This run uses the IHP SG13G2 PDK with a modified .lib file. The gates' delay, capacitance and power values were changed, so the results differ from those of the original IHP SG13G2. The other PDK files (.lef, .gds, wire RC) are unchanged.

### src/rtl/bp_update_unit.sv
// Branch predictor update unit: checks resolved control flow against the fetch-time
// prediction, redirects fetch on a mispredict, and queues predictor training updates.
package bp_update_pkg;
  typedef enum logic [1:0] {
    BRANCH = 2'd0,
    CALL   = 2'd1,
    RETURN = 2'd2,
    JUMP   = 2'd3
  } btb_type_t;
endpackage

module bp_update_unit
  import bp_update_pkg::*;
#(
  parameter int DEPTH = 4,
  parameter int CNT_W = 32
) (
  input  logic              clk,
  input  logic              reset,
  input  logic              res_valid_i,
  output logic              res_ready_o,
  input  logic [63:0]       res_pc_i,
  input  btb_type_t         res_type_i,
  input  logic              res_pred_taken_i,
  input  logic [63:0]       res_pred_target_i,
  input  logic              res_taken_i,
  input  logic [63:0]       res_target_i,
  input  logic [9:0]        res_bhr_i,
  input  logic              flush_i,
  output logic              redirect_o,
  output logic [63:0]       redirect_pc_o,
  output logic              update_en_o,
  output logic [63:0]       pc_u_o,
  output logic [63:0]       target_u_o,
  output logic              taken_u_o,
  output btb_type_t         type_u_o,
  output logic [63:0]       ret_addr_u_o,
  output logic [9:0]        bhr_u_o,
  output logic [CNT_W-1:0]  mispredict_cnt_o,
  output logic [CNT_W-1:0]  resolve_cnt_o
);

  localparam int AW = $clog2(DEPTH);

  typedef struct packed {
    logic [63:0] pc;
    logic [63:0] target;
    logic        taken;
    btb_type_t   btype;
    logic [63:0] ret_addr;
    logic [9:0]  bhr;
  } entry_t;

  entry_t      mem [DEPTH];
  logic [AW:0] wr_ptr, rd_ptr;
  logic        empty, full, accept, mispredict, pop;
  logic [63:0] fall_through;
  entry_t      head;

  // Pointers carry one extra wrap bit so full and empty are distinguishable.
  assign empty = (wr_ptr == rd_ptr);
  assign full  = (wr_ptr[AW-1:0] == rd_ptr[AW-1:0]) && (wr_ptr[AW] != rd_ptr[AW]);

  assign res_ready_o  = ~full;
  assign accept       = res_valid_i & res_ready_o & ~flush_i;
  assign mispredict   = accept & ((res_pred_taken_i != res_taken_i) |
                                  (res_taken_i & (res_pred_target_i != res_target_i)));
  assign fall_through = res_pc_i + 64'd4;

  // The predictor always consumes, so the head is popped whenever one exists.
  assign pop          = ~empty;
  assign head         = mem[rd_ptr[AW-1:0]];
  assign update_en_o  = pop;
  assign pc_u_o       = head.pc;
  assign target_u_o   = head.target;
  assign taken_u_o    = head.taken;
  assign type_u_o     = head.btype;
  assign ret_addr_u_o = head.ret_addr;
  assign bhr_u_o      = head.bhr;

  // NOTE: payload storage has no reset; validity is tracked by the pointers alone.
  always_ff @(posedge clk) begin
    if (accept) begin
      mem[wr_ptr[AW-1:0]] <= '{pc:       res_pc_i,
                               target:   res_target_i,
                               taken:    res_taken_i,
                               btype:    res_type_i,
                               ret_addr: fall_through,
                               bhr:      res_bhr_i};
    end
  end

  // NOTE: sequential state uses non-blocking assignments so every register samples pre-edge values.
  always_ff @(posedge clk) begin
    if (reset) begin
      wr_ptr           <= '0;
      rd_ptr           <= '0;
      redirect_o       <= 1'b0;
      redirect_pc_o    <= '0;
      mispredict_cnt_o <= '0;
      resolve_cnt_o    <= '0;
    end else begin
      if (accept) wr_ptr <= wr_ptr + (AW+1)'(1);
      if (pop)    rd_ptr <= rd_ptr + (AW+1)'(1);
      redirect_o <= mispredict;
      if (mispredict) begin
        redirect_pc_o    <= res_taken_i ? res_target_i : fall_through;
        mispredict_cnt_o <= mispredict_cnt_o + CNT_W'(1);
      end
      if (accept) resolve_cnt_o <= resolve_cnt_o + CNT_W'(1);
    end
  end

endmodule

### config.mk
export PLATFORM = ihp-sg13g2
export DESIGN_NAME = bp_update_unit
export DESIGN_NICKNAME = d
export VERILOG_FILES = /design/src/rtl/bp_update_unit.sv
export SDC_FILE = /design/constraint.sdc
export NUM_CORES = 1
export LEC_CHECK = 0
export ABC_AREA = 1
export BUFFER_PORTS_ARGS = -buffer_cell sg13g2_buf_2
export CORE_MARGIN = 20
export CORE_UTILIZATION = 53
export CTS_CLUSTER_DIAMETER = 150
export CTS_CLUSTER_SIZE = 5
export DETAILED_ROUTE_END_ITERATION = 6
export LIB_FILES = /design/modified/sg13g2_stdcell_typ_1p20V_25C.lib
export PLACE_DENSITY_LB_ADDON = 0.08
export REMOVE_ABC_BUFFERS = 1
export SLEW_MARGIN = 20
export SYNTH_ARGS = -nofsm -noshare
export SYNTH_HDL_FRONTEND = slang
export SYNTH_SLANG_ARGS = --single-unit
### constraint.sdc
create_clock -name clk -period 3.24 [get_ports clk]
set_input_delay 0.162 -clock clk [delete_from_list [all_inputs] [get_ports clk]]
set_output_delay 0.162 -clock clk [all_outputs]
set_load 0.02 [all_outputs]
### ihp-sg13g2_excerpts/config.mk
# From ihp-sg13g2/config.mk (excerpt)
# The design's config.mk overrides what is set with ?=.
export DONT_USE_CELLS += \
sg13g2_lgcp_1 \
sg13g2_sighold \
sg13g2_slgcp_1 \
sg13g2_dfrbp_2
export MIN_ROUTING_LAYER    ?= Metal2
export MAX_ROUTING_LAYER    ?= Metal5
### ihp-sg13g2_excerpts/tech.lef
# From ihp-sg13g2/lef/sg13g2_tech.lef (excerpt)
LAYER Metal1
  TYPE ROUTING ;
  DIRECTION HORIZONTAL ;
  PITCH 0.42 ;
  WIDTH 0.16 ;
END Metal1
LAYER Metal2
  TYPE ROUTING ;
  DIRECTION VERTICAL ;
  PITCH 0.48 ;
  WIDTH 0.20 ;
END Metal2
LAYER Metal3
  TYPE ROUTING ;
  DIRECTION HORIZONTAL ;
  PITCH 0.42 ;
  WIDTH 0.20 ;
END Metal3
LAYER Metal4
  TYPE ROUTING ;
  DIRECTION VERTICAL ;
  PITCH 0.48 ;
  WIDTH 0.20 ;
END Metal4
LAYER Metal5
  TYPE ROUTING ;
  DIRECTION HORIZONTAL ;
  PITCH 0.42 ;
  WIDTH 0.20 ;
END Metal5
# From ihp-sg13g2/lef/sg13g2_stdcell.lef (excerpt)
SITE CoreSite
  CLASS CORE ;
  SIZE 0.48 BY 3.78 ;
END CoreSite
### ihp-sg13g2_excerpts/setRC.tcl
# From ihp-sg13g2/setRC.tcl (excerpt)
# Resistance in kohm and capacitance in pF, per um of wire. Final timing uses extracted values instead.
set_layer_rc -layer Metal2 -resistance 2.53519E-03 -capacitance 1.69121E-04
set_layer_rc -layer Metal3 -resistance 1.54329E-03 -capacitance 1.82832E-04
set_layer_rc -layer Metal4 -resistance 6.31424E-04 -capacitance 1.66454E-04
set_layer_rc -layer Metal5 -resistance 6.84051E-04 -capacitance 8.57431E-05
set_wire_rc -signal -resistance 2.07259E-03 -capacitance 1.73072E-04
set_wire_rc -clock -resistance 2.48603E-03 -capacitance 1.44812E-04
### ihp-sg13g2_excerpts/modified/cells.lib
/* Modified .lib (not the original IHP SG13G2 values) */
/* Excerpt of the modified library that the flow read. It holds, for a selection of cell families,
   the type with the most instances after synthesis of run 1. Some cells of the worst setup path
   after layout of run 1 are included. Some of that path's arcs have their delay table, with only
   the index points near the path's slews and loads. The other tables are samples, cut to their
   first index points. Everything else is left out. */
/* /design/modified/sg13g2_stdcell_typ_1p20V_25C.lib (modified) */
library (sg13g2_stdcell_typ_1p20V_25C) {
  delay_model : table_lookup;
  capacitive_load_unit (1,pf);
  leakage_power_unit : "1pW";
  time_unit : "1ns";
  voltage_unit : "1V";
  nom_voltage : 1.2;
  power_lut_template (POWER_7x7ds1) {
    variable_1 : input_transition_time;
    variable_2 : total_output_net_capacitance;
  }
  lu_table_template (TIMING_DELAY_7x7ds1) {
    variable_1 : input_net_transition;
    variable_2 : total_output_net_capacitance;
  }
  power_lut_template (passive_POWER_7x1ds1) {
    variable_1 : input_transition_time;
  }
  cell (sg13g2_a21oi_1) {
    area : 9.072;
    cell_leakage_power : 89.2921;
    pin (Y) {
      direction : "output";
      function : "!((A1*A2)+B1)";
      max_capacitance : 0.3;
      timing () {
        related_pin : "A2";
        timing_sense : negative_unate;
        timing_type : combinational;
        cell_rise (TIMING_DELAY_7x7ds1) {
          index_1 ("0.0966, 0.174, 0.3294");
          index_2 ("0.001, 0.0234, 0.039");
          values ( \
            "0.129674, 0.342634, 0.483795", \
            "0.156212, 0.386063, 0.528583", \
            "0.190882, 0.462629, 0.614369" \
          );
        }
      }
      internal_power () {
        related_pin : "B1";
        rise_power (POWER_7x7ds1) {
          index_1 ("0.0186, 0.0966");
          index_2 ("0.001, 0.0234");
          values ( \
            "0.00242526, 0.00290915", \
            "0.00236097, 0.00264001" \
          );
        }
      }
    }
    pin (A1) {
      direction : "input";
      capacitance : 0.00364684;
      rise_capacitance : 0.00361296;
      fall_capacitance : 0.00368072;
    }
    pin (A2) {
      direction : "input";
      capacitance : 0.00368988;
      rise_capacitance : 0.00374594;
      fall_capacitance : 0.00363382;
    }
    pin (B1) {
      direction : "input";
      capacitance : 0.00348273;
      rise_capacitance : 0.00356805;
      fall_capacitance : 0.00339743;
    }
  }
  cell (sg13g2_and2_1) {
    area : 9.072;
    cell_leakage_power : 174.765;
    pin (X) {
      direction : "output";
      function : "(A*B)";
      max_capacitance : 0.3;
      timing () {
        related_pin : "A";
        timing_sense : positive_unate;
        timing_type : combinational;
        cell_rise (TIMING_DELAY_7x7ds1) {
          index_1 ("0.0186, 0.0966, 0.174");
          index_2 ("0.001, 0.0234, 0.039");
          values ( \
            "0.0669605, 0.136433, 0.180573", \
            "0.0994721, 0.169927, 0.213991", \
            "0.120807, 0.192097, 0.236388" \
          );
        }
      }
    }
    pin (A) {
      direction : "input";
      capacitance : 0.00289852;
      rise_capacitance : 0.00290058;
      fall_capacitance : 0.00289644;
    }
    pin (B) {
      direction : "input";
      capacitance : 0.00289118;
      rise_capacitance : 0.00295203;
      fall_capacitance : 0.00283032;
    }
  }
  cell (sg13g2_buf_1) {
    area : 7.2576;
    cell_leakage_power : 72.8092;
    pin (X) {
      direction : "output";
      function : "A";
      max_capacitance : 0.3;
      timing () {
        related_pin : "A";
        timing_sense : positive_unate;
        timing_type : combinational;
        cell_rise (TIMING_DELAY_7x7ds1) {
          index_1 ("0.0186, 0.0966, 0.174, 0.3294");
          index_2 ("0.001, 0.0234");
          values ( \
            "0.0825035, 0.191423", \
            "0.137737, 0.247718", \
            "0.172288, 0.283493", \
            "0.220627, 0.336489" \
          );
        }
      }
    }
    pin (A) {
      direction : "input";
      capacitance : 0.00291977;
      rise_capacitance : 0.00295762;
      fall_capacitance : 0.00288192;
    }
  }
  cell (sg13g2_dfrbpq_1) {
    area : 48.9888;
    cell_leakage_power : 495.201;
    pin (Q) {
      direction : "output";
      function : "IQ";
      max_capacitance : 0.3;
      timing () {
        related_pin : "CLK";
        timing_sense : non_unate;
        timing_type : rising_edge;
        cell_rise (TIMING_DELAY_7x7ds1) {
          index_1 ("0.0186, 0.0966");
          index_2 ("0.001, 0.0234, 0.039");
          values ( \
            "0.164128, 0.232634, 0.278116", \
            "0.203577, 0.272687, 0.318291" \
          );
        }
      }
    }
    pin (CLK) {
      direction : "input";
      capacitance : 0.00254811;
      rise_capacitance : 0.0027318;
      fall_capacitance : 0.00233379;
      internal_power () {
        rise_power (passive_POWER_7x1ds1) {
          index_1 ("0.0186, 0.0966, 0.174");
          values ( \
            "0.0107154, 0.0103407, 0.0103663" \
          );
        }
      }
    }
    pin (D) {
      direction : "input";
      capacitance : 0.00130605;
      rise_capacitance : 0.00129677;
      fall_capacitance : 0.00131534;
    }
    pin (RESET_B) {
      direction : "input";
      capacitance : 0.00467973;
      rise_capacitance : 0.00468886;
      fall_capacitance : 0.00467211;
    }
    ff (IQ,IQN) {
      clear : "RESET_B'";
      clocked_on : "CLK";
      next_state : "D";
    }
  }
  cell (sg13g2_inv_1) {
    area : 5.4432;
    cell_leakage_power : 69.3035;
    pin (Y) {
      direction : "output";
      function : "!(A)";
      max_capacitance : 0.3;
    }
    pin (A) {
      direction : "input";
      capacitance : 0.00301082;
      rise_capacitance : 0.00306516;
      fall_capacitance : 0.0029565;
    }
  }
  cell (sg13g2_inv_2) {
    area : 7.2576;
    pin (Y) {
      direction : "output";
      function : "!(A)";
      max_capacitance : 0.6;
      timing () {
        related_pin : "A";
        timing_sense : negative_unate;
        timing_type : combinational;
        cell_fall (TIMING_DELAY_7x7ds1) {
          index_1 ("0.0966, 0.174, 0.3294");
          index_2 ("0.001, 0.0468");
          values ( \
            "0.0338759, 0.116077", \
            "0.0425326, 0.149678", \
            "0.0533935, 0.199857" \
          );
        }
      }
    }
    pin (A) {
      direction : "input";
      capacitance : 0.00595862;
      rise_capacitance : 0.00606522;
      fall_capacitance : 0.00585202;
    }
  }
  cell (sg13g2_mux2_1) {
    area : 18.144;
    cell_leakage_power : 248.802;
    pin (X) {
      direction : "output";
      function : "(!S*A0)+(S*A1)";
      max_capacitance : 0.3;
      timing () {
        related_pin : "A0";
        timing_sense : positive_unate;
        timing_type : combinational;
        cell_rise (TIMING_DELAY_7x7ds1) {
          index_1 ("0.0186, 0.0966");
          index_2 ("0.001, 0.0234");
          values ( \
            "0.0754296, 0.142855", \
            "0.109336, 0.177079" \
          );
        }
      }
    }
    pin (A0) {
      direction : "input";
      capacitance : 0.00305861;
      rise_capacitance : 0.00310531;
      fall_capacitance : 0.00301189;
    }
    pin (A1) {
      direction : "input";
      capacitance : 0.00317307;
      rise_capacitance : 0.00321959;
      fall_capacitance : 0.00312655;
    }
    pin (S) {
      direction : "input";
      capacitance : 0.00555534;
      rise_capacitance : 0.00560625;
      fall_capacitance : 0.00550443;
    }
  }
  cell (sg13g2_nand2_1) {
    area : 7.2576;
    cell_leakage_power : 61.7467;
    pin (Y) {
      direction : "output";
      function : "!(A*B)";
      max_capacitance : 0.3;
    }
    pin (A) {
      direction : "input";
      capacitance : 0.00305909;
      rise_capacitance : 0.0031033;
      fall_capacitance : 0.00301487;
    }
    pin (B) {
      direction : "input";
      capacitance : 0.00315681;
      rise_capacitance : 0.00328179;
      fall_capacitance : 0.00303181;
    }
  }
  cell (sg13g2_nand2_2) {
    area : 10.8864;
    pin (Y) {
      direction : "output";
      function : "!(A*B)";
      max_capacitance : 0.6;
      timing () {
        related_pin : "B";
        timing_sense : negative_unate;
        timing_type : combinational;
        cell_fall (TIMING_DELAY_7x7ds1) {
          index_1 ("0.0186, 0.0966");
          index_2 ("0.001, 0.0468");
          values ( \
            "0.0566823, 0.225083", \
            "0.0969308, 0.287559" \
          );
        }
      }
    }
    pin (A) {
      direction : "input";
      capacitance : 0.00592712;
      rise_capacitance : 0.00602527;
      fall_capacitance : 0.00582897;
    }
    pin (B) {
      direction : "input";
      capacitance : 0.00605592;
      rise_capacitance : 0.00630945;
      fall_capacitance : 0.00580239;
    }
  }
  cell (sg13g2_nor2_1) {
    area : 7.2576;
    cell_leakage_power : 109.459;
    pin (Y) {
      direction : "output";
      function : "!(A+B)";
      max_capacitance : 0.3;
      internal_power () {
        related_pin : "B";
        rise_power (POWER_7x7ds1) {
          index_1 ("0.0186, 0.0966, 0.174");
          index_2 ("0.001, 0.0234, 0.039");
          values ( \
            "0.00261938, 0.0031093, 0.00311224", \
            "0.00252156, 0.00281228, 0.00285393", \
            "0.00270225, 0.00278635, 0.00280867" \
          );
        }
      }
    }
    pin (A) {
      direction : "input";
      capacitance : 0.00307109;
      rise_capacitance : 0.0030423;
      fall_capacitance : 0.00309987;
    }
    pin (B) {
      direction : "input";
      capacitance : 0.00294825;
      rise_capacitance : 0.0030227;
      fall_capacitance : 0.00287379;
    }
  }
  cell (sg13g2_nor2_2) {
    area : 10.8864;
    pin (Y) {
      direction : "output";
      function : "!(A+B)";
      max_capacitance : 0.3;
      timing () {
        related_pin : "A";
        timing_sense : negative_unate;
        timing_type : combinational;
        cell_rise (TIMING_DELAY_7x7ds1) {
          index_1 ("0.0186, 0.0966");
          index_2 ("0.001, 0.0234");
          values ( \
            "0.0468796, 0.126382", \
            "0.0746464, 0.162909" \
          );
        }
      }
    }
    pin (A) {
      direction : "input";
      capacitance : 0.00586135;
      rise_capacitance : 0.00581518;
      fall_capacitance : 0.00590753;
    }
    pin (B) {
      direction : "input";
      capacitance : 0.00566036;
      rise_capacitance : 0.00580863;
      fall_capacitance : 0.00551209;
    }
  }
  cell (sg13g2_o21ai_1) {
    area : 9.072;
    cell_leakage_power : 111.443;
    pin (Y) {
      direction : "output";
      function : "!((A1+A2)*B1)";
      max_capacitance : 0.3;
      timing () {
        related_pin : "A1";
        timing_sense : negative_unate;
        timing_type : combinational;
        cell_rise (TIMING_DELAY_7x7ds1) {
          index_1 ("0.0186, 0.0966, 0.174");
          index_2 ("0.001, 0.0234");
          values ( \
            "0.0681783, 0.2281", \
            "0.0972553, 0.261153", \
            "0.116162, 0.28944" \
          );
        }
      }
    }
    pin (A1) {
      direction : "input";
      capacitance : 0.00475389;
      rise_capacitance : 0.00488449;
      fall_capacitance : 0.00462328;
    }
    pin (A2) {
      direction : "input";
      capacitance : 0.00471025;
      rise_capacitance : 0.00497383;
      fall_capacitance : 0.00444666;
    }
    pin (B1) {
      direction : "input";
      capacitance : 0.00452558;
      rise_capacitance : 0.00465246;
      fall_capacitance : 0.00439869;
    }
  }
  cell (sg13g2_or4_1) {
    area : 14.5152;
    cell_leakage_power : 111.698;
    pin (X) {
      direction : "output";
      function : "(A+B+C+D)";
      max_capacitance : 0.3;
      timing () {
        related_pin : "A";
        timing_sense : positive_unate;
        timing_type : combinational;
        cell_rise (TIMING_DELAY_7x7ds1) {
          index_1 ("0.0186, 0.0966");
          index_2 ("0.001, 0.0234, 0.039");
          values ( \
            "0.072954, 0.148166, 0.195886", \
            "0.11948, 0.194527, 0.242263" \
          );
        }
      }
    }
    pin (A) {
      direction : "input";
      capacitance : 0.00370063;
      rise_capacitance : 0.00371946;
      fall_capacitance : 0.00368179;
    }
    pin (B) {
      direction : "input";
      capacitance : 0.00357092;
      rise_capacitance : 0.00362112;
      fall_capacitance : 0.00352075;
    }
    pin (C) {
      direction : "input";
      capacitance : 0.00352408;
      rise_capacitance : 0.00359698;
      fall_capacitance : 0.00345119;
    }
    pin (D) {
      direction : "input";
      capacitance : 0.00340667;
      rise_capacitance : 0.0035558;
      fall_capacitance : 0.00325755;
    }
  }
  cell (sg13g2_tiehi) {
    area : 7.2576;
    cell_leakage_power : 45.2916;
    pin (L_HI) {
      direction : "output";
      function : "1";
    }
  }
  cell (sg13g2_xnor2_1) {
    area : 14.5152;
    cell_leakage_power : 165.552;
    pin (Y) {
      direction : "output";
      function : "!(A^B)";
      max_capacitance : 0.3;
      timing () {
        related_pin : "A";
        timing_sense : non_unate;
        timing_type : combinational;
        cell_rise (TIMING_DELAY_7x7ds1) {
          index_1 ("0.0186, 0.0966, 0.174");
          index_2 ("0.001, 0.0234");
          values ( \
            "0.0886656, 0.303856", \
            "0.133559, 0.35629", \
            "0.161447, 0.401578" \
          );
        }
      }
    }
    pin (A) {
      direction : "input";
      capacitance : 0.00702724;
      rise_capacitance : 0.00706873;
      fall_capacitance : 0.00698575;
    }
    pin (B) {
      direction : "input";
      capacitance : 0.00636039;
      rise_capacitance : 0.00638701;
      fall_capacitance : 0.00633376;
    }
  }
}
The following results are with the modified .lib, not the original.
**Use of the excerpt's cells after synthesis of run 1**

Instances and area:

| library cell | number | area (µm²) |
|---|---|---|
| nor2_1 | 1,204 | 8,738.2 |
| a21oi_1 | 956 | 8,672.8 |
| dfrbpq_1 | 949 | 46,490.4 |
| o21ai_1 | 804 | 7,293.9 |
| inv_1 | 517 | 2,814.1 |
| buf_1 | 373 | 2,707.1 |
| nand2_1 | 253 | 1,836.2 |
| xnor2_1 | 44 | 638.7 |
| and2_1 | 34 | 308.4 |
| mux2_1 | 24 | 435.5 |
| nor2_2 | 22 | 239.5 |
| nand2_2 | 17 | 185.1 |
| inv_2 | 14 | 101.6 |
| or4_1 | 1 | 14.5 |
| tiehi | 1 | 7.3 |
| types not in the excerpt (19) | 315 | 3,248.8 |
| all cells | 5,528 | 83,732.0 |

**Worst setup path after layout of run 1, arc by arc**

Loads are pin plus wire capacitance. Wire resistance can move a delay away from a plain table lookup.

- Kind: input port to flip-flop
- Input arrival: 0.1620 ns

Arc by arc:

| library cell | timing arc | transitions | wire delay to the input (ns) | input transition (ns) | load (pF) | cell delay (ns) |
|---|---|---|---|---|---|---|
| buf_16 | A to X | rise to rise | 0.0006 | 0.0011 | 0.0100 | 0.0818 |
| nand2_2 | B to Y | rise to fall | 0.0001 | 0.0261 | 0.0098 | 0.0932 |
| nor2_2 | B to Y | fall to rise | 0.0000 | 0.0702 | 0.0314 | 0.1725 |
| inv_2 | A to Y | rise to fall | 0.0017 | 0.1736 | 0.0106 | 0.0648 |
| nor2_2 | B to Y | fall to rise | 0.0002 | 0.0452 | 0.0162 | 0.1040 |
| buf_1 | A to X | rise to rise | 0.0003 | 0.1028 | 0.0058 | 0.1640 |
| buf_1 | A to X | rise to rise | 0.0001 | 0.0588 | 0.0075 | 0.1428 |
| buf_1 | A to X | rise to rise | 0.0001 | 0.0673 | 0.0117 | 0.1691 |
| buf_1 | A to X | rise to rise | 0.0003 | 0.0942 | 0.0055 | 0.1581 |
| buf_1 | A to X | rise to rise | 0.0001 | 0.0567 | 0.0056 | 0.1322 |
| buf_1 | A to X | rise to rise | 0.0001 | 0.0554 | 0.0089 | 0.1472 |
| buf_1 | A to X | rise to rise | 0.0001 | 0.0761 | 0.0057 | 0.1460 |
| [... 5 more ...] | n/a | n/a | n/a | n/a | n/a | n/a |
| buf_1 | A to X | rise to rise | 0.0000 | 0.0502 | 0.0051 | 0.1248 |
| buf_1 | A to X | rise to rise | 0.0001 | 0.0517 | 0.0082 | 0.1408 |
| buf_1 | A to X | rise to rise | 0.0001 | 0.0709 | 0.0041 | 0.1348 |
| buf_1 | A to X | rise to rise | 0.0000 | 0.0470 | 0.0048 | 0.1212 |
| buf_1 | A to X | rise to rise | 0.0000 | 0.0497 | 0.0067 | 0.1323 |
| buf_1 | A to X | rise to rise | 0.0001 | 0.0616 | 0.0058 | 0.1363 |
| buf_1 | A to X | rise to rise | 0.0001 | 0.0565 | 0.0082 | 0.1443 |
| buf_2 | A to X | rise to rise | 0.0001 | 0.0712 | 0.0282 | 0.2043 |
| nor2_1 | B to Y | rise to fall | 0.0011 | 0.1124 | 0.0070 | 0.0801 |
| nor2_2 | A to Y | fall to rise | 0.0001 | 0.0551 | 0.0189 | 0.1264 |
| a21oi_2 | A1 to Y | rise to fall | 0.0002 | 0.1340 | 0.0151 | 0.1703 |
| a21oi_1 | A2 to Y | fall to rise | 0.0003 | 0.1545 | 0.0024 | 0.1640 |

- Arrival: 4.0968 ns
- Data required time: 3.9301 ns
- Setup slack: -0.1668 ns

The following results are with the modified .lib, not the original.
==> results of run 1 <==
## per-stage QoR
step,hold WS (ps),cell area [sq um],util [%]
6_report,82.7,116000,74.3
5_1_grt,32.3,116000,74.3
4_1_cts,51.6,114000,73.2
3_5_place_dp,314,100000,64.4
3_3_place_gp,312,100000,64.4
2_1_floorplan,224,87700,-
## area by class of cell
| cell class | count | area, sq um |
|---|---|---|
| tie cells | 949 | 6890 |
| fillers | 6956 | 40100 |
| clock buffers | 242 | 10900 |
| multi-input cells | 3655 | 32000 |
| repair buffers | 1673 | 16600 |
| flip-flops and latches | 949 | 46500 |
| inverters | 535 | 3020 |
## routing by layer
metal	track usage (%)	vias to the layer above	share of wire [%]	wire (um)
Metal1	-	22900	-	-
Metal4	0.518	13	4.3	9620
Metal5	0	-	0.037	82
Metal3	23.7	1229	45	99800
Metal2	34.8	20600	51	114000
## cells in the final DEF (no fill, tap or decap), types with 5 or more instances in the layout
master	n
nor4_1	16
buf_4	39
buf_1	704
tiehi	949
nor3_2	26
buf_8	82
buf_2	687
nor2_2	50
nor3_1	97
nor2b_2	5
dlygate4sd3_1	157
nor4_2	23
nand2_2	30
nor2b_1	64
o21ai_1	804
dfrbpq_2	6
xnor2_1	44
mux2_1	24
a21oi_2	37
inv_4	10
a22oi_1	20
and2_1	32
dfrbpq_1	943
buf_16	245
nand2b_1	5
nand4_1	8
inv_2	30
a21oi_1	920
nand2_1	240
nor2_1	1176
inv_1	495
nand3_1	25
## registers in the layout (all words and copies together), names as in the netlist, named ones only
name	cells
resolve_cnt_o	32
wr_ptr	3
redirect_o	1
mispredict_cnt_o	32
redirect_pc_o	64
mem	812
rd_ptr	3
## final timing paths
check                      end  slack (ps)
max reg2reg  resolve_cnt_o[23]         -50
min reg2reg        mem[2][198]         320
max           redirect_pc_o[6]        -170
min                mem[3][143]          80
## repair_timing
item / 4_1_cts / 5_1_grt
pin swaps: 16 / 94
setup endpoints to repair: 218 / 300
gates cloned: 0 / 0
hold buffers: 157 / 1
setup buffers: 7 / 92
gates resized for setup: 55 / 221
endpoints found under the hold margin: 705 / 1
## report_power, final
part           switching [mW]  total (mW)  internal (mW)
Combinational            6.85        10.5           3.61
Sequential              0.835        19.1           18.3
Clock                    4.83        15.7           10.8
## critical path: cells and delay by family
| family | cells | cell delay [ps] |
|---|---|---|
| compound gates | 2 | 330 |
| simple gates | 5 | 570 |
| buf+inv | 22 | 3000 |
## cells by family after synthesis
kind of cell | synth area share, %
AOI/OAI and AO/OA | 19.4
xor gates and xnor gates | 0.763
buffers and inverters | 7.05
DFF | 55.5
muxes | 0.520
other | 0.00867
and+or+nand+nor | 16.8
## cell usage after synthesis (all sizes together)
| cell | instances | area, sq um |
|---|---|---|
| and4 | 1 | 14.5 |
| or4 | 1 | 14.5 |
| and3 | 4 | 50.8 |
| dfrbpq | 949 | 46500 |
| nor2 | 1226 | 8980 |
| nand4 | 8 | 87.1 |
| tiehi | 1 | 7.26 |
| nand2b | 5 | 45.4 |
| inv | 535 | 2960 |
| buf | 388 | 2940 |
| a22oi | 20 | 217 |
| nand3 | 25 | 227 |
| nor4 | 39 | 468 |
| nor2b | 69 | 644 |
| nor3 | 123 | 1190 |
| a21oi | 957 | 8690 |
| nand2 | 270 | 2020 |
| a21o | 1 | 12.7 |
| and2 | 34 | 308 |
| mux2 | 24 | 435 |
| o21ai | 804 | 7290 |
| xnor2 | 44 | 639 |
==> out/metrics.csv, run 1 <==
metric,value,unit
finalWirelength,223000,um
cts_tree,built,
worstMarginPinSlew,773,ps
ys_seq_area_share,55.5,%
die_width,437,um
period_minus_slack,3410,ps
required,3930,ps
path_class,in2reg,
cts_buffer_depth,4,
syn_area,0.0837,sq mm
max_stage_delay,200,ps
worst_slack,-167,ps
die_area,0.191,sq mm
clkLatencyLatePin,840,ps
grtUsageTotal,14.5,%
skew,27.9,ps
critPathCaptureType,flip-flop,
drtPass1Iterations,5,
drv_slew,0,
die_y,437,um
setup_viol_count_final,26,
grt_pass1_vias,44200,
fin_total_pwr,45.2,mW
cap_violations,0,
final.period_utilization,105,%
stdcell_count,8003,
hold_viol,0,
worstHoldPathCells,4,
drtIter0Drc,2466,
drive_above_1_share,15.9,%
cts_buffers,239,
rows,104,
synth_area_per_cell,15.1,sq um
start_util,53.7,%
ant_nets,0,
taps,0,
cp_slowest_cell,buf_2,
relSlewSlack,69.2,%
hold_start,res_pc_i[2],
cellLeakagePower,2750,nW
r2r_start,wr_ptr[1],
root_buffer,buf_16,
yosysWarnings,1,
rsz0062_at_grt,yes,
nets,8212,
violations,"fanout limit, setup timing",
portBuffers,545,
route.detailed.drc,0,
io-pin-count,546,
vdd_drop_max,9790,uV
synth.ff_latch_count,949,
layout-area-overhead-vs-synth,38.5,%
hold_class,in2reg,
grt_remaining_overflow,0,
drv_fanout,1,
synth.distinct_cells,34,
status,"complete, but fails checks",
power_density,390,mW/mm^2
pre_cts_ws,-1640,ps
cts.sinks,949,
worstPathMaxFanout,3,
cts_htree_levels,5,
crit_start,res_pc_i[3],
fmax,294,MHz
reg2regPathDepth,26,
vias,44800,
dpl.hpwl,174000,um
dp_cells,7512,
routabilityCongestion,0.546,
syn_inst,5528,
clkTransAtPathRegs,40,ps
antenna_found_initial,0,
antennaDiodeCount,0,
tns,-1270,ps
wire_per_inst,27.9,um
vias_per_cell,5.60,
arrival,4100,ps
core-area,0.156,sq mm
grt_pass1_wl,323000,um
grt_max_degree,17,
cp_common_cell,buf_1,
critPathLaunchType,primary input,
Power figures use the tool's default switching activity.
==> run 2: changes to the inputs <==
Settings changed: CORE_UTILIZATION 53 to 31.
Clock period 3.24 ns to 3.3 ns, I/O delays scaled along.
The following results are with the modified .lib, not the original.
==> out/metrics.csv, run 2 (synthesis gave the netlist of run 1 again) <==
metric,value,unit
clkLatencyLatePin,880,ps
die_y,560,um
antennaDiodeCount,0,
worst_slack,-70.0,ps
grt_pass1_vias,44800,
io-pin-count,546,
cp_slowest_cell,buf_2,
grtUsageTotal,9.93,%
crit_family,simple AND/OR/NAND/NOR gates,
core-area,0.267,sq mm
skew,23.9,ps
cts.sinks,949,
dpl.hpwl,198000,um
worstMarginPinSlew,854,ps
portBuffers,545,
critPathLaunchType,primary input,
drtPass1Iterations,4,
path_class,in2reg,
nFillCells,16500,
start_util,31.4,%
drv_fanout,1,
cts_tree,built,
setup_viol_count_final,4,
hold_viol,0,
cellLeakagePower,8000,nW
routabilityCongestion,0.521,
worstPathMaxFanout,5,
antenna_found_initial,9,
arrival,4080,ps
vias,43100,
critPathCaptureType,flip-flop,
wire_per_inst,30.6,um
grt_remaining_overflow,0,
multi_input_area,0.0319,sq mm
cp_common_cell,nor2_2,
fmax,297,MHz
cp_num_buf_inv,10,
period_minus_slack,3370,ps
ant_nets,0,
max_stage_delay,250,ps
rows,136,
finalWirelength,247000,um
relSlewSlack,66.0,%
rsz0062_at_grt,yes,
grt_max_degree,17,
nets,8277,
grt_pass1_wl,351000,um
place_area,0.101,sq mm
largest_register_ffs,812,
pre_cts_ws,-1540,ps
layout_commonest_cell,nor2_1,
drv_slew,0,
status,"complete, but fails checks",
drive_above_1_share,15.8,%
layout-area-overhead-vs-synth,39.1,%
cap_violations,0,
cts_buffer_depth,4,
power_density,385,mW/mm^2
die_width,560,um
final_cell_mix,"1177 x nor2_1, 949 x tiehi, 941 x dfrbpq_1",
die_area,0.313,sq mm
violations,"fanout limit, setup timing",
design_area,0.117,sq mm
root_buffer,buf_16,
final-seq-area,0.0465,sq mm
cts_buffers,239,
required,4010,ps
final.period_utilization,102,%
vias_per_cell,5.34,
vdd_drop_max,6460,uV
clkTransAtPathRegs,40,ps
tns,-122,ps
route.detailed.drc,0,
drtIter0Drc,1580,
hold_class,in2reg,
cts_htree_levels,5,
taps,0,
-- run 2: cell types whose count changed in the layout (fill, tap and decap cells not counted), moves of 5 or more --
| cell | change |
|---|---|
| nor4_1 | +5 |
| buf_8 | +7 |
| inv_2 | -7 |
| buf_2 | +8 |
| nor4_2 | -5 |
| buf_1 | +52 |
| inv_1 | +5 |
-- run 2: area by class of cell --
type	instances	area share [%]
tie	949	5.91
timing repair buffer	1738	14.8
inverter	535	2.60
multi-input combinational	3655	27.4
sequential	949	39.9
clock buffer	242	9.39
-- run 2: final timing paths --
kind           startpoint           endpoint  slack [ps]  cells after the start
min reg2reg   mem[2][179]        mem[2][179]         320                      2
min          res_pc_i[34]         mem[1][44]         160                      7
max reg2reg     wr_ptr[0]  resolve_cnt_o[23]         160                     26
max           res_pc_i[2]  redirect_pc_o[48]         -70                     25
-- run 2: per-stage QoR --
step,power (mW),util [%],instances,hold slack [ps]
final,44.9,43.6,8068,160
after global routing,46.9,43.6,8068,19.8
after CTS,45.1,43.2,8032,19.1
after detailed placement,29.3,37.9,7585,316
after global placement,29.2,37.9,7578,314
after floorplan,25.6,-,6088,227
-- run 2: report_power, final --
group	total, mW	internal, mW	switching [mW]
Sequential	18.7	17.9	0.786
Clock	15.6	10.6	4.92
Combinational	10.6	3.68	6.88
-- run 2: metal layers --
metal / GRT usage, % / routed length [um] / vias up
Metal4: 0.0578 / 3090 / 7
Metal5: 0 / 68 / -
Metal1: - / - / 23100
Metal2: 22.7 / 127000 / 19600
Metal3: 17.4 / 117000 / 414
-- run 2: worst min-delay path, stage by stage --
cell and delay [ps]:
buf_2 100, buf_1 160, a21oi_1 160, nor2_1 70
inv_1 80, buf_8 150, a21oi_1 90
-- run 2: timing repair --
action                                  CTS  global route
endpoints found under the setup margin  277           232
gates cloned                              0             0
setup buffers                            45            45
gates resized for setup                  56           201
hold buffers                            160             1
hold endpoints to repair                777             4
pin swaps                                12            68
==> run 3: changes to the inputs <==
Settings changed: CORE_MARGIN 20 to unset, GPL_TIMING_DRIVEN set to 0.
The following results are with the modified .lib, not the original.
==> out/metrics.csv, run 3 (synthesis gave the netlist of run 1 again) <==
metric,value,unit
rsz0062_at_grt,yes,
p_int,33.2,mW
layout_commonest_cell,nor2_1,
drv_fanout,1,
relSlewSlack,59.0,%
drtPass1Iterations,5,
holdWs,149,ps
grt_pass1_wl,378000,um
tns,-21390,ps
cts.sinks,949,
path_class,in2reg,
reg2reg_slack,20,ps
layout-area-overhead-vs-synth,40.9,%
swShare,28.3,%
grt_max_degree,17,
arrival,4430,ps
power.share.sequential,40.4,%
status,"complete, but fails checks",
cts_buffer_depth,4,
clkTransAtPathRegs,40,ps
r2r_start,rd_ptr[1],
drv_slew,0,
finalWirelength,269000,um
vias_per_cell,5.54,
power_density,392,mW/mm^2
ant_nets,0,
antenna_found_initial,6,
critPathLaunchType,primary input,
clockPowerShare,33.8,%
rows,137,
worstPathMaxFanout,3,
required,4010,ps
dp_cells,7207,
io-pin-count,546,
grt_remaining_overflow,0,
grt-busiest-layer,Metal2,
grtUsagemetal2,24.8,%
drive_above_1_share,19.7,%
final_cell_mix,"1143 x nor2_1, 949 x tiehi, 937 x dfrbpq_1",
core-area,0.269,sq mm
routabilityCongestion,0.528,
skew,21.6,ps
cts_htree_levels,5,
period_minus_slack,3720,ps
dpl.hpwl,207000,um
cellLeakagePower,8050,nW
die_y,555,um
wire_per_inst,34.4,um
clkLatencyLatePin,880,ps
route.detailed.drc,0,
cap_violations,0,
switching_power,13.1,mW
nets,8049,
final.period_utilization,113,%
grtUsageTotal,11.1,%
stdcell_count,7840,
start_util,31.1,%
root_buffer,buf_16,
hold_class,in2reg,
comb_power_share,25.8,%
reg2reg_to,resolve_cnt_o[23],
cts_tree,built,
grt_pass1_vias,44900,
metal3_usage,19.6,%
fmax,269,MHz
largest_register_ffs,812,
reg2regPathDepth,26,
portBuffers,545,
grt_use_metal4,0.362,%
setup_viol_count_final,98,
endpoint,redirect_pc_o[59],
taps,0,
die_area,0.308,sq mm
hold_viol,0,
antennaDiodeCount,0,
fin_total_pwr,46.3,mW
die_width,555,um
violations,"fanout limit, setup timing",
critPathCaptureType,flip-flop,
vias,43400,
cts_buffers,239,
crit_start,res_pc_i[2],
worstHoldPathCells,4,
worst_slack,-421,ps
fin_util,43.9,%
worstMarginPinSlew,1030,ps
drtIter0Drc,2026,
vdd_drop_max,19100,uV
[run 3: layout make-up]
| type | count | area, sq um |
|---|---|---|
| clock buffer | 242 | 10900 |
| multi-input combinational | 3655 | 32400 |
| timing repair buffer | 1510 | 18100 |
| tie | 949 | 6890 |
| fill | 16600 | 151000 |
| sequential | 949 | 46500 |
| inverter | 535 | 3100 |
[run 3: stage by stage]
step	area, sq um	setup slack, ps
floorplan	87700	-11020
global placement	92600	-33360
detailed placement	96800	-7530
CTS	117000	-472
global route	118000	-652
finish	118000	-421
[run 3: worst max-delay path: stages]
cell     delay [ps]
buf_16           90
nand2_2         100
nor2_2          140
inv_2            50
nor2_2          100
inv_2            40
nor2_2          210
buf_4           330
buf_1           170
and2_2          160
nand2_2         220
nor4_2          350
nand2_2         370
nor2_2          170
and3_2          220
nand2_2         200
nor3_2          240
nand2_2         240
nor3_2          240
xnor2_1         360
o21ai_1         120
a21oi_1         140
[run 3: metal layers]
layer | wire length, um | vias up | part of all wire [%]
Metal1 | - | 22600 | -
Metal2 | 134000 | 20200 | 50
Metal3 | 130000 | 533 | 48
Metal4 | 5430 | 4 | 2.0
Metal5 | 20 | - | 0.0074
[run 3: worst min path at each step]
stage	end	slack, ps	start
5_1_grt	mem[3][153]	6	res_pc_i[12]
2_1_floorplan	mispredict_cnt_o[30]	230	reset
6_report	mem[3][153]	150	res_pc_i[12]
3_3_place_gp	mem[0][64]	310	mem[0][64]
4_1_cts	mem[2][74]	7	res_type_i[0]
3_5_place_dp	mem[2][64]	310	mem[2][64]
[run 3: repair_timing]
| action | 4_1_cts | 5_1_grt |
|---|---|---|
| pin swaps | 99 | 99 |
| gates resized for setup | 847 | 282 |
| setup endpoints to repair | 1127 | 748 |
| hold endpoints to repair | 852 | 66 |
| hold buffers | 166 | 16 |
| setup buffers | 295 | 48 |
[run 3: power by group through the flow]
stage	combinational, mW	clock, mW	sequential (mW)
2_1_floorplan	6.61	0	19.0
3_3_place_gp	8.58	0	19.4
3_5_place_dp	10.3	0	18.8
4_1_cts	11.8	15.7	18.7
5_1_grt	13.1	16.2	18.8
6_report	11.9	15.6	18.7
